<file path="src/rtl/fifo_param.sv">
// rtl/fifo_param.sv - parameterised single-clock FIFO with edge/level request modes
// Define FIFO_ERR_FLAGS_EN to build the sticky overflow/underflow flags.
module fifo_param #(
  parameter int DATA_W    = 8,
  parameter int ADDR_W    = 4,
  parameter int AF_LEVEL  = 12,
  parameter int AE_LEVEL  = 2,
  parameter int EDGE_MODE = 1
) (
  input  logic              clk,
  input  logic              reset,
  input  logic              clr,
  input  logic              wr,
  input  logic              rd,
  input  logic [DATA_W-1:0] data_in,
  output logic [DATA_W-1:0] data_out,
  output logic              full,
  output logic              empty,
  output logic              almost_full,
  output logic              almost_empty,
  output logic [ADDR_W:0]   count,
  output logic              overflow,
  output logic              underflow
);

  localparam int              DEPTH   = 1 << ADDR_W;
  localparam logic [ADDR_W:0] PTR_ONE = 1;
  localparam logic [ADDR_W:0] AF_CNT  = (ADDR_W+1)'(AF_LEVEL);
  localparam logic [ADDR_W:0] AE_CNT  = (ADDR_W+1)'(AE_LEVEL);

  logic [DATA_W-1:0] mem [DEPTH];
  logic [ADDR_W:0]   wptr;
  logic [ADDR_W:0]   rptr;
  logic              wr_q;
  logic              rd_q;
  logic              wr_req;
  logic              rd_req;
  logic              wr_acc;
  logic              rd_acc;

  // Edge mode turns a held request into a single operation.
  assign wr_req = (EDGE_MODE != 0) ? (wr & ~wr_q) : wr;
  assign rd_req = (EDGE_MODE != 0) ? (rd & ~rd_q) : rd;

  assign empty        = (wptr == rptr);
  assign full         = (wptr[ADDR_W-1:0] == rptr[ADDR_W-1:0]) && (wptr[ADDR_W] != rptr[ADDR_W]);
  assign count        = wptr - rptr;
  assign almost_full  = (count >= AF_CNT);
  assign almost_empty = (count <= AE_CNT);
  assign data_out     = mem[rptr[ADDR_W-1:0]];

  assign wr_acc = wr_req & ~full & ~clr;
  assign rd_acc = rd_req & ~empty & ~clr;

  always_ff @(posedge clk or negedge reset) begin
    if (!reset) begin
      wptr <= '0;
      rptr <= '0;
      wr_q <= 1'b0;
      rd_q <= 1'b0;
    end else if (clr) begin
      wptr <= '0;
      rptr <= '0;
      wr_q <= 1'b0;
      rd_q <= 1'b0;
    end else begin
      wr_q <= wr;
      rd_q <= rd;
      if (wr_acc) wptr <= wptr + PTR_ONE;
      if (rd_acc) rptr <= rptr + PTR_ONE;
    end
  end

  // Storage is never reset; contents survive clr and reset.
  always_ff @(posedge clk) begin
    if (wr_acc) mem[wptr[ADDR_W-1:0]] <= data_in;
  end

`ifdef FIFO_ERR_FLAGS_EN
  logic ovf_q;
  logic udf_q;

  always_ff @(posedge clk or negedge reset) begin
    if (!reset) begin
      ovf_q <= 1'b0;
      udf_q <= 1'b0;
    end else if (clr) begin
      ovf_q <= 1'b0;
      udf_q <= 1'b0;
    end else begin
      if (wr_req && full)  ovf_q <= 1'b1;
      if (rd_req && empty) udf_q <= 1'b1;
    end
  end

  assign overflow  = ovf_q;
  assign underflow = udf_q;
`else
  assign overflow  = 1'b0;
  assign underflow = 1'b0;
`endif

endmodule

</file>
<file path="config.mk">
export PLATFORM = ihp-sg13g2
export DESIGN_NAME = fifo_param
export DESIGN_NICKNAME = d
export VERILOG_FILES = /design/src/rtl/fifo_param.sv
export SDC_FILE = /design/constraint.sdc
export NUM_CORES = 1
export LEC_CHECK = 0
export BUFFER_PORTS_ARGS = -buffer_cell sg13g2_buf_1
export CORE_MARGIN = 30
export CORE_UTILIZATION = 55
export DETAILED_ROUTE_END_ITERATION = 7
export PLACE_DENSITY = 0.75
export SLEW_MARGIN = 25
export SYNTH_ARGS = -nofsm -noshare
export SYNTH_HDL_FRONTEND = slang
export SYNTH_SLANG_ARGS = --single-unit
</file>
<file path="constraint.sdc">
create_clock -name clk -period 1.5 [get_ports clk]
set_input_delay 0.075 -clock clk [delete_from_list [all_inputs] [get_ports clk]]
set_output_delay 0.075 -clock clk [all_outputs]
set_load 0.1 [all_outputs]
</file>
---- Word-level counts from Yosys, hierarchy flattened ----
Memory sizes are Yosys's and may differ from the RTL's.
Index checks and enable logic that the tools add are counted.
word-level totals
  bits in registers ....................... 12
  memory bits (writable) .................. 128
  word-level logic and storage cells ...... 35
  memories ................................ 1
operators by class
  add/subtract/negate cells ............... 3
  $lt $le $gt $ge ......................... 2
  equal/unequal tests ..................... 3
  muxes and demuxes ....................... 8
  bitwise gates (word level) .............. 11
  reductions and logical operators ........ 3
memory list
  name  words  bits a word  rd ports  clocked after memory_dff  write ports  line  text
  mem   16     8            1         0                         1            31    logic [DATA_W-1:0] mem [DEPTH];
operator list
  operator               number
  $mux W5                4
  $add A5 B1 Y5 const B  2
  $and A1 B1 Y1          6
  $eq A5 B5 Y1           1
  $ge A5 B4 Y1 const B   1
  $le A5 B2 Y1 const B   1
  $not A1 Y1             5
  $sub A5 B5 Y5          1
  $eq A4 B4 Y1           1
  $mux W1                4
  $reduce_bool A2 Y1     2
  $logic_and A1 B1 Y1    1
  $ne A1 B1 Y1           1

---- Depth between registers and ports, before layout ----
Gate-level depths: netlist of the first run.
  depth in word-level cells ............... 7
  gate-level depth with buffers ........... 8

---- Least setup slack after synthesis of the first run ----
Ideal clock, no wire load.
  path kind ............................... flip-flop to flip-flop
  from .................................... register wptr[0]
  to ...................................... register wptr[4]
  data arrival time ....................... 1961 ps
  required time ........................... 1378 ps
  path slack .............................. -583 ps
  stages on the path, launching flop included .. 8
  path buffers ............................ 1
  clock period less this slack ............ 2083 ps
  path through ............................ dfrbpq_1 > xor2_1 > nor4_2 > and2_1 > or4_1 > buf_2 > xor2_1 > nor2_1
on the way
  cells in the longest elaborated chain, start to end .. 6
  elaborated cells between the ends (all ways) .. 9
  classes of those cells .................. 1 x add/sub; 1 x eq/ne; 2 x mux; 3 x bitwise; 2 x reduce/logical
RTL lines
  what                          line  text
  start, declared               32    logic [ADDR_W:0] wptr;
  start signal, assigned        69    if (wr_acc) wptr <= wptr + PTR_ONE;
  $eq A4 B4 Y1                  46    assign full = (wptr[ADDR_W-1:0] == rptr[ADDR_W-1:0]) && (wptr[ADDR_W] != rptr[ADDR_W]);
  $logic_and A1 B1 Y1           46
  net full                      17    output logic full,
  $not A1 Y1                    52    assign wr_acc = wr_req & ~full & ~clr;
  $and A1 B1 Y1 (2 in series)   52
  $reduce_bool A2 Y1 (no line)  --
The timed path passes the listed nets, and every way through them passes these cells. The select of a mux whose other input is x is not followed.
A chain may end at the register's enable or synchronous reset.

---- Worst setup path after layout of the first run ----
  from .................................... register wptr[0]
  to ...................................... memory mem[2][7]
on the way
  cells in the longest elaborated chain, start to end .. 7
RTL lines
  what                           line  text
  $eq A4 B4 Y1                   46
  $logic_and A1 B1 Y1            46
  $not A1 Y1                     52
  $and A1 B1 Y1 (2 in series)    52
  $mux W1                        76    if (wr_acc) mem[wptr[ADDR_W-1:0]] <= data_in;
  $mux W1 (not written as such)  76
  end, declared                  31
Several ways; a longest one is shown, not always the timed one.

==> flow_summary.json, run 1 <==
{
  "status": "finished with violations",
  "violations": "max-fanout violations, negative setup slack",
  "rsz0062_at_grt": "yes",
  "cts-htree-levels": 5,
  "ir_drop_uv": 6630,
  "clkPwrFrac_pct": 39.6,
  "setup_tns_ns": -2.77,
  "coreArea_um2": 22100,
  "diodes": 0,
  "dr.pass1.iters": 4,
  "dp_cells": 680,
  "cp.arrival_ns": 1.88,
  "cts_sinks": 140,
  "grt_pass1_vias": 5022,
  "drv_fanout": 1,
  "p_sw_mw": 2.22,
  "grt_overflow": 0,
  "ys_ff_latch": 140,
  "reg2regPathDepth": 11,
  "syn_area_um2": 12500,
  "grt_pass1_wl_um": 36100,
  "skew_ns": 0.00684,
  "clock-root-buffer": "buf_8",
  "wl_per_cell_um": 31.2,
  "r2r-start": "wptr[0]",
  "gp_congestion": 0.495,
  "holdPathStages": 3,
  "setup_ws_ns": -0.140,
  "synth_cell_types": 32,
  "routed_via_density": 5.92,
  "critPathMaxFanout": 4,
  "instances_no_fill": 789,
  "fmax_mhz": 610,
  "endpoint_kind": "flip-flop",
  "ys.warnings.count": 1,
  "cap_violations": 0,
  "ant_nets": 0,
  "die_h_um": 211,
  "r2r_setup_slack_ns": -0.14,
  "gr-usage-all-layers_pct": 7.21,
  "yosys-top-cells-area": "dfrbpq_1 55%, mux2_1 19%, mux4_1 11%, buf_1 2.0%, xor2_1 1.4%",
  "cts_buffers": 49,
  "drc": 0,
  "min-delay-path-class": "primary input to flip-flop",
  "drv_slew": 0,
  "avgSynthCellArea_um2": 25.0,
  "p_seq_share_pct": 47.4,
  "worstSetupPathType": "flip-flop to flip-flop",
  "synth_flop_cell": "dfrbpq_1",
  "nets": 792,
  "n_tap_cell": 0,
  "clock_path_buffers": 3,
  "maxSlewHeadroom_pct": 87.9,
  "p_leak_nw": 505,
  "vias": 4669,
  "power_density_nw_per_um2": 689,
  "synthCells": 500,
  "yosysSeqAreaShare_pct": 54.9,
  "chipWidth_um": 211,
  "yosysTopAreaCell": "dfrbpq_1",
  "clk_pin_slew_ns": 0.03,
  "worst_ep_required_time_ns": 1.74,
  "syn_to_final_growth_pct": 33.8,
  "num_rows": 39,
  "drive_above_1_share_pct": 19.4,
  "finalSetupViolCount": 65,
  "antenna_found_initial": 0,
  "hp-start": "data_in[1]",
  "grt_max_degree": 17,
  "tightest_slew_ns": 0.304,
  "fin_crit_ns": 1.64,
  "internal_power_mw": 9.29,
  "routed_wirelength_um": 24600,
  "clk_latency_ns": 0.37,
  "p_sw_share_pct": 19.3,
  "hold_path_end": "mem[14][1]",
  "critPathLaunchType": "flip-flop",
  "initial_core_util_pct": 56.4,
  "ios": 32,
  "finalCritPeriodShare_pct": 109,
  "post-dp-hpwl_um": 16200,
  "io_buffer_count": 29,
  "die_area_um2": 44400,
  "hold_viol_final": 0,
  "drt_iter0_drc": 230,
  "combPwrFrac_pct": 13.0,
  "worstReg2RegEnd": "mem[2][7]",
  "synth_top_area_share_pct": 54.9,
  "cts_tree": "done"
}
[layout make-up]
cell class	instances	area, um^2
tie cells	130	943
fillers	791	5430
repair buffers	155	2170
multi-input cells	299	5150
flip-flops and latches	140	6870
clock buffers	49	1500
inverters	4	21.8
clock inverters	12	65.3
[kinds of logic (layout without fill, tap and decap cells)]
logic type,Yosys count,count (layout),synth area share [%]
simple gates,79,79,5.53
mux,168,168,30.0
xor+xnor,17,17,1.97
other cells,2,130,0.116
flops,140,140,54.9
buf+inv,59,220,4.63
compound gates,35,35,2.87
[layer usage]
metal   global-route usage [%]  part of all wire, %  vias up  wire length [um]
Metal3                    11.8                   43      114             10600
Metal2                    17.6                   54     2164             13200
Metal4                       0                  3.0        0               735
Metal5                       0                    0        -                 0
Metal1                       -                    -     2391                 -
[power by group through the flow]
stage | registers, mW | clock network [mW] | logic [mW]
after floorplan | 5.46 | 0 | 0.986
after detailed placement | 5.50 | 0 | 1.35
after global routing | 5.48 | 4.78 | 1.57
final | 5.46 | 4.56 | 1.50
after CTS | 5.46 | 4.57 | 1.45
after global placement | 5.49 | 0 | 1.34
[critical path: stages (launching register included)]
cell and delay (ns):
dfrbpq_2 0.19, buf_2 0.09, xor2_1 0.16, nor4_2 0.10, a21oi_2 0.14, buf_1 0.11
nand3_1 0.17, buf_1 0.14, nor2_2 0.09, buf_2 0.10, buf_8 0.08, mux2_1 0.15
[cell usage in the layout, fill, tap and decap left out, types with 4 or more instances in the layout]
cell and count:
buf_8 78, buf_16 19, buf_4 6, dfrbpq_1 136, dlygate4sd3_1 13, inv_1 16, nand2_1 13, buf_1 69
mux2_1 133, tiehi 128, nand2b_1 6, a21o_1 4, buf_2 19, a21oi_1 9, mux4_1 35, xnor2_1 5
nor2_2 9, nor2_1 14, a21oi_2 5, xor2_1 12, and2_1 8, dfrbpq_2 4, o21ai_1 12, nand3_1 5
nor3_2 4
[stage by stage]
stage	power [mW]	hold slack (ns)	area, um^2	util [%]	setup WS [ns]
3_5_place_dp	6.85	0.240	14100	63.6	0.00292
5_1_grt	11.8	0.0809	16700	75.5	-0.196
2_1_floorplan	6.45	0.136	13600	-	-0.410
4_1_cts	11.5	0.0621	16300	73.6	-0.0489
6_report	11.5	0.0767	16700	75.5	-0.140
3_3_place_gp	6.83	0.239	14100	63.6	0.0135
[synth_stat cells, types with 2 or more instances]
cell / number
nand2_1: 16
a21o_1: 5
buf_4: 9
nand3b_1: 2
a21oi_1: 13
nor2_1: 23
nand3_1: 5
nor3_1: 4
inv_1: 4
mux4_1: 35
mux2_1: 133
buf_2: 6
xnor2_1: 5
a221oi_1: 3
and2_1: 9
o21ai_1: 12
buf_1: 35
xor2_1: 12
nor4_1: 2
nor2b_1: 4
dfrbpq_1: 140
nand2b_1: 7
nor3_2: 2
buf_8: 5
or2_1: 2
[sequential cells by signal, indices dropped and copies added, names as in the netlist]
| signal | cells |
|---|---|
| rptr | 5 |
| mem | 128 |
| wptr | 5 |
| rd_q | 1 |
| wr_q | 1 |
[repair_timing]
item / 4_1_cts / 5_1_grt
hold buffers: 13 / 0
pin swaps: 17 / 19
setup endpoints to repair: 14 / 113
gates cloned: 0 / 0
endpoints found under the hold margin: 30 / 0
resized for setup: 59 / 36
setup buffers: 17 / 19
[worst max path at each step]
stage / startpoint / depth (start not counted) / end / slack (ns)
after floorplan: rptr[0] / 7 / wptr[4] / -0.41
after global placement: rptr[1] / 6 / data_out[0] / 0.01
after detailed placement: rptr[0] / 7 / data_out[6] / 0.003
after CTS: wptr[0] / 9 / count[4] / -0.05
after global routing: wptr[0] / 11 / mem[2][7] / -0.20
final: wptr[0] / 11 / mem[2][7] / -0.14
Power figures use the tool's default switching activity.
==> run 2: changes to the inputs <==
==> constraint.sdc (replaced) <==
create_clock -name clk -period 1.95 [get_ports clk]
set_input_delay 0.0975 -clock clk [delete_from_list [all_inputs] [get_ports clk]]
set_output_delay 0.0975 -clock clk [all_outputs]
set_load 0.1 [all_outputs]
==> flow_summary.json, run 2 (synthesis gave the netlist of run 1 again) <==
{
  "endpoint_kind": "output port",
  "grt_max_degree": 17,
  "gr-usage-all-layers_pct": 6.95,
  "io_buffer_count": 29,
  "ir_drop_uv": 7070,
  "post-dp-hpwl_um": 16600,
  "num-fill-cells": 920,
  "layout_common_cells": "140 x dfrbpq_1, 133 x mux2_1, 128 x tiehi",
  "fin_crit_ns": 1.82,
  "vias": 4465,
  "critPathSlowestCell": "dfrbpq_1",
  "cts_sinks": 140,
  "drt_iter0_drc": 206,
  "placed_area_um2": 13800,
  "rsz0062_at_grt": "no",
  "cap_violations": 0,
  "tightest_slew_ns": 0.546,
  "antenna_found_initial": 0,
  "dr.pass1.iters": 4,
  "coreArea_um2": 22100,
  "clk_pin_slew_ns": 0.03,
  "finalCritPeriodShare_pct": 93.3,
  "maxSlewHeadroom_pct": 78.2,
  "n_tap_cell": 0,
  "setup_tns_ns": 0,
  "ant_nets": 0,
  "cts_tree": "done",
  "clock-root-buffer": "buf_8",
  "die_area_um2": 44400,
  "cpMostUsedCell": "buf_2",
  "nets": 745,
  "drive_above_1_share_pct": 11.3,
  "min-delay-path-class": "primary input to flip-flop",
  "ios": 32,
  "worstSetupPathType": "flip-flop to output port",
  "routed_wirelength_um": 22900,
  "wl_metal3_um": 10200,
  "hold_viol_final": 0,
  "fmax_mhz": 549,
  "chipWidth_um": 211,
  "instances_no_fill": 742,
  "final_area_um2": 15600,
  "status": "finished with violations",
  "grt_pass1_vias": 4908,
  "finalSetupViolCount": 0,
  "grt_overflow": 0,
  "final_common_cell": "dfrbpq_1",
  "worst_ep_required_time_ns": 1.85,
  "wl_per_cell_um": 30.9,
  "p_leak_nw": 532,
  "slowest_delay_ns": 0.29,
  "dp_cells": 669,
  "grt_pass1_wl_um": 35300,
  "cts_buffers": 49,
  "clock_path_buffers": 3,
  "drv_slew": 0,
  "num_rows": 39,
  "drt-metal2-wl_um": 12400,
  "gp_congestion": 0.482,
  "diodes": 0,
  "critPathMaxFanout": 7,
  "power_density_nw_per_um2": 557,
  "cts-htree-levels": 5,
  "cp.arrival_ns": 1.72,
  "critPathLaunchType": "flip-flop",
  "initial_core_util_pct": 56.4,
  "cp_cell_sequence": "buf_2, buf_2, mux4_1, a21oi_1, o21ai_1, buf_2",
  "syn_to_final_growth_pct": 24.7,
  "drc": 0,
  "dr_wl_metal4_um": 315,
  "routed_via_density": 6.02,
  "largest_reg_flops": 128,
  "drv_fanout": 1,
  "clk_latency_ns": 0.37,
  "die_h_um": 211,
  "skew_ns": 0.00559,
  "violations": "max-fanout violations"
}
-- run 2: metrics by stage --
stage | setup slack [ns] | hold WS [ns] | util, % | power [mW]
6_report | 0.130 | 0.0963 | 70.4 | 8.69
5_1_grt | 0.0105 | 0.0909 | 70.4 | 8.91
4_1_cts | 0.0366 | 0.0753 | 70.3 | 8.71
3_5_place_dp | 0.212 | 0.262 | 62.3 | 5.21
3_3_place_gp | 0.328 | 0.256 | 62.3 | 5.19
2_1_floorplan | -0.0174 | 0.159 | - | 4.95
-- run 2: final cells by class --
class                           count  area (um^2)  share of cell area [%]
Clock buffer                       49         1500                    9.65
Clock inverter                     12         65.3                   0.419
Inverter                            4         21.8                   0.140
Multi-Input combinational cell    299         5060                    32.5
Sequential cell                   140         6860                    44.0
Tie cell                          130          943                    6.05
Timing Repair Buffer              108         1130                    7.27
-- run 2: final timing paths --
check | startpoint | endpoint | slack (ns) | cells past startpoint
max in group asynchronous | reset | rptr[2] | 1.31 | 3
min in group asynchronous | reset | wr_q | 0.34 | 2
setup reg to reg | rptr[2] | mem[2][5] | 0.15 | 7
hold / removal | data_in[0] | mem[6][0] | 0.1 | 3
setup / recovery | rptr[0] | data_out[2] | 0.13 | 6
hold reg to reg | mem[7][4] | mem[7][4] | 0.32 | 1
-- run 2: power breakdown --
part	switching, mW	internal [mW]
combinational	0.536	0.449
clock	1.05	2.45
sequential	0.0749	4.13
-- run 2: worst max-delay path, delay by kind of cell (launching register included) --
family	cells	cell delay, ns
mux	1	0.28
flops	1	0.29
compound gates	2	0.17
buf+inv	3	0.62
-- run 2: layer usage --
layer / part of all wire (%) / GRT usage [%] / vias up
Metal3: 45 / 11.3 / 63
Metal4: 1.4 / 0 / 0
Metal2: 54 / 17.2 / 2107
Metal5: 0 / 0 / -
Metal1: - / - / 2295
-- run 2: what timing repair did --
item / 4_1_cts / 5_1_grt
resized for setup: 3 / 4
endpoints found under the setup margin: 6 / 4
setup buffers: 0 / 0
hold endpoints to repair: 22 / 0
hold buffers: 12 / 0
==> run 3: changes to the inputs <==
==> constraint.sdc (replaced) <==
create_clock -name clk -period 1.95 [get_ports clk]
set_input_delay 0.195 -clock clk [delete_from_list [all_inputs] [get_ports clk]]
set_output_delay 0.195 -clock clk [all_outputs]
set_load 0.1 [all_outputs]
==> flow_summary.json, run 3 (synthesis gave the netlist of run 1 again) <==
{
  "status": "finished with violations",
  "violations": "max-fanout violations",
  "num_rows": 39,
  "wl_per_cell_um": 30.6,
  "hold_viol_final": 0,
  "fin_crit_ns": 1.86,
  "r2r-start": "wptr[1]",
  "n_tap_cell": 0,
  "post-dp-hpwl_um": 16000,
  "combPwrFrac_pct": 11.9,
  "r2r_setup_slack_ns": 0.14,
  "clk_latency_ns": 0.37,
  "largest_reg_flops": 128,
  "rsz0062_at_grt": "yes",
  "p_seq_share_pct": 48.0,
  "finalSetupViolCount": 0,
  "cap_violations": 0,
  "dr_wl_metal4_um": 518,
  "grt_overflow": 0,
  "dp_cells": 674,
  "io_buffer_count": 29,
  "cts_buffers": 49,
  "final_common_cell": "dfrbpq_1",
  "reg2regPathDepth": 8,
  "grt_pass1_wl_um": 35000,
  "initial_core_util_pct": 56.4,
  "vias": 4478,
  "instances_no_fill": 740,
  "tightest_slew_ns": 0.871,
  "multi_input_area_um2": 5070,
  "endpoint_kind": "output port",
  "p_leak_nw": 536,
  "antenna_found_initial": 0,
  "dr.pass1.iters": 4,
  "fmax_mhz": 537,
  "chipWidth_um": 211,
  "maxSlewHeadroom_pct": 65.3,
  "drv_slew": 0,
  "hold_path_end": "mem[8][0]",
  "power_density_nw_per_um2": 559,
  "cts_sinks": 140,
  "drt_iter0_drc": 201,
  "drc": 0,
  "drv_fanout": 1,
  "post-place-ws_ns": 0.187,
  "routed_via_density": 6.05,
  "diodes": 0,
  "cts-htree-levels": 5,
  "clock_path_buffers": 3,
  "hp-start": "data_in[0]",
  "die_h_um": 211,
  "p_sw_share_pct": 19.1,
  "setup_ws_ns": 0.0869,
  "clk_pin_slew_ns": 0.02,
  "ant_nets": 0,
  "worstReg2RegEnd": "mem[8][1]",
  "worstSetupPathType": "flip-flop to output port",
  "drive_above_1_share_pct": 13.8,
  "grt_pass1_vias": 4895,
  "gp_congestion": 0.488,
  "cp.arrival_ns": 1.67,
  "gr-usage-all-layers_pct": 6.93,
  "critPathMaxFanout": 8,
  "die_area_um2": 44400,
  "clock-root-buffer": "buf_8",
  "routed_wirelength_um": 22600,
  "p_sw_mw": 1.67,
  "syn_to_final_growth_pct": 25.1,
  "grt_max_degree": 17,
  "layout_common_cells": "138 x dfrbpq_1, 133 x mux2_1, 128 x tiehi",
  "internal_power_mw": 7.08,
  "cts_tree": "done",
  "clkPwrFrac_pct": 40.1,
  "ir_drop_uv": 9210,
  "min-delay-path-class": "primary input to flip-flop",
  "worst_ep_required_time_ns": 1.75,
  "coreArea_um2": 22100,
  "num-fill-cells": 887,
  "ios": 32,
  "regArea_um2": 6860,
  "drt-metal2-wl_um": 11900,
  "critPathLaunchType": "flip-flop",
  "holdPathStages": 2,
  "nets": 742,
  "skew_ns": 0.00731,
  "final_core_util_pct": 70.6,
  "finalCritPeriodShare_pct": 95.5,
  "wl_metal3_um": 10200
}
run 3: worst max path at each step:
stage          cells past startpoint    start            to
3_3_place_gp                       7  rptr[0]   data_out[6]
5_1_grt                           10  wptr[0]      count[4]
4_1_cts                           10  wptr[0]      count[4]
3_5_place_dp                       7  rptr[0]   data_out[6]
6_report                          10  wptr[0]   almost_full
2_1_floorplan                      7  rptr[0]  almost_empty
run 3: worst max-delay path, stage by stage (launching register included):
cell and delay (ns):
dfrbpq_1 0.21, buf_8 0.10, buf_2 0.10, nand2b_2 0.11
a21oi_2 0.07, nor2_2 0.08, buf_1 0.15, nand2_1 0.09
a221oi_1 0.15, a21o_1 0.12, buf_8 0.11
run 3: through the flow:
stage / hold WS (ns) / total power, mW / area (um^2) / setup TNS, ns
2_1_floorplan: 0.256 / 4.95 / 13500 / -0.0117
3_3_place_gp: 0.308 / 5.24 / 13900 / 0
3_5_place_dp: 0.310 / 5.25 / 13900 / 0
4_1_cts: 0.0145 / 8.76 / 15600 / 0
5_1_grt: 0.00458 / 8.97 / 15600 / -0.0301
6_report: 0.0253 / 8.75 / 15600 / 0
run 3: what timing repair did:
action	CTS	global route
endpoints found under the setup margin	12	10
setup buffers	2	0
pin swaps	2	2
hold buffers	3	0
cloned	0	0
endpoints found under the hold margin	2	0
gates resized for setup	18	11
run 3: layout make-up:
type                       count  share of cell area (%)
sequential                   140                    43.9
multi-input combinational    299                    32.5
clock buffer                  50                    9.67
timing repair buffer         105                    7.39
tie                          130                    6.03
clock inverter                12                   0.418
inverter                       4                   0.151
run 3: power groups by stage:
stage               logic (mW)  registers [mW]  clock network, mW
global placement          1.02            4.22                  0
global route              1.10            4.21               3.67
detailed placement        1.03            4.23                  0
finish                    1.04            4.20               3.51
floorplan                0.750            4.20                  0
CTS                       1.04            4.20               3.52
run 3: routing by layer:
layer | up-vias | track usage, % | share of wire (%)
Metal1 | 2280 | - | -
Metal2 | 2088 | 16.6 | 53
Metal3 | 105 | 11.4 | 45
Metal4 | 5 | 0.215 | 2.3
Metal5 | - | 0 | 0.18
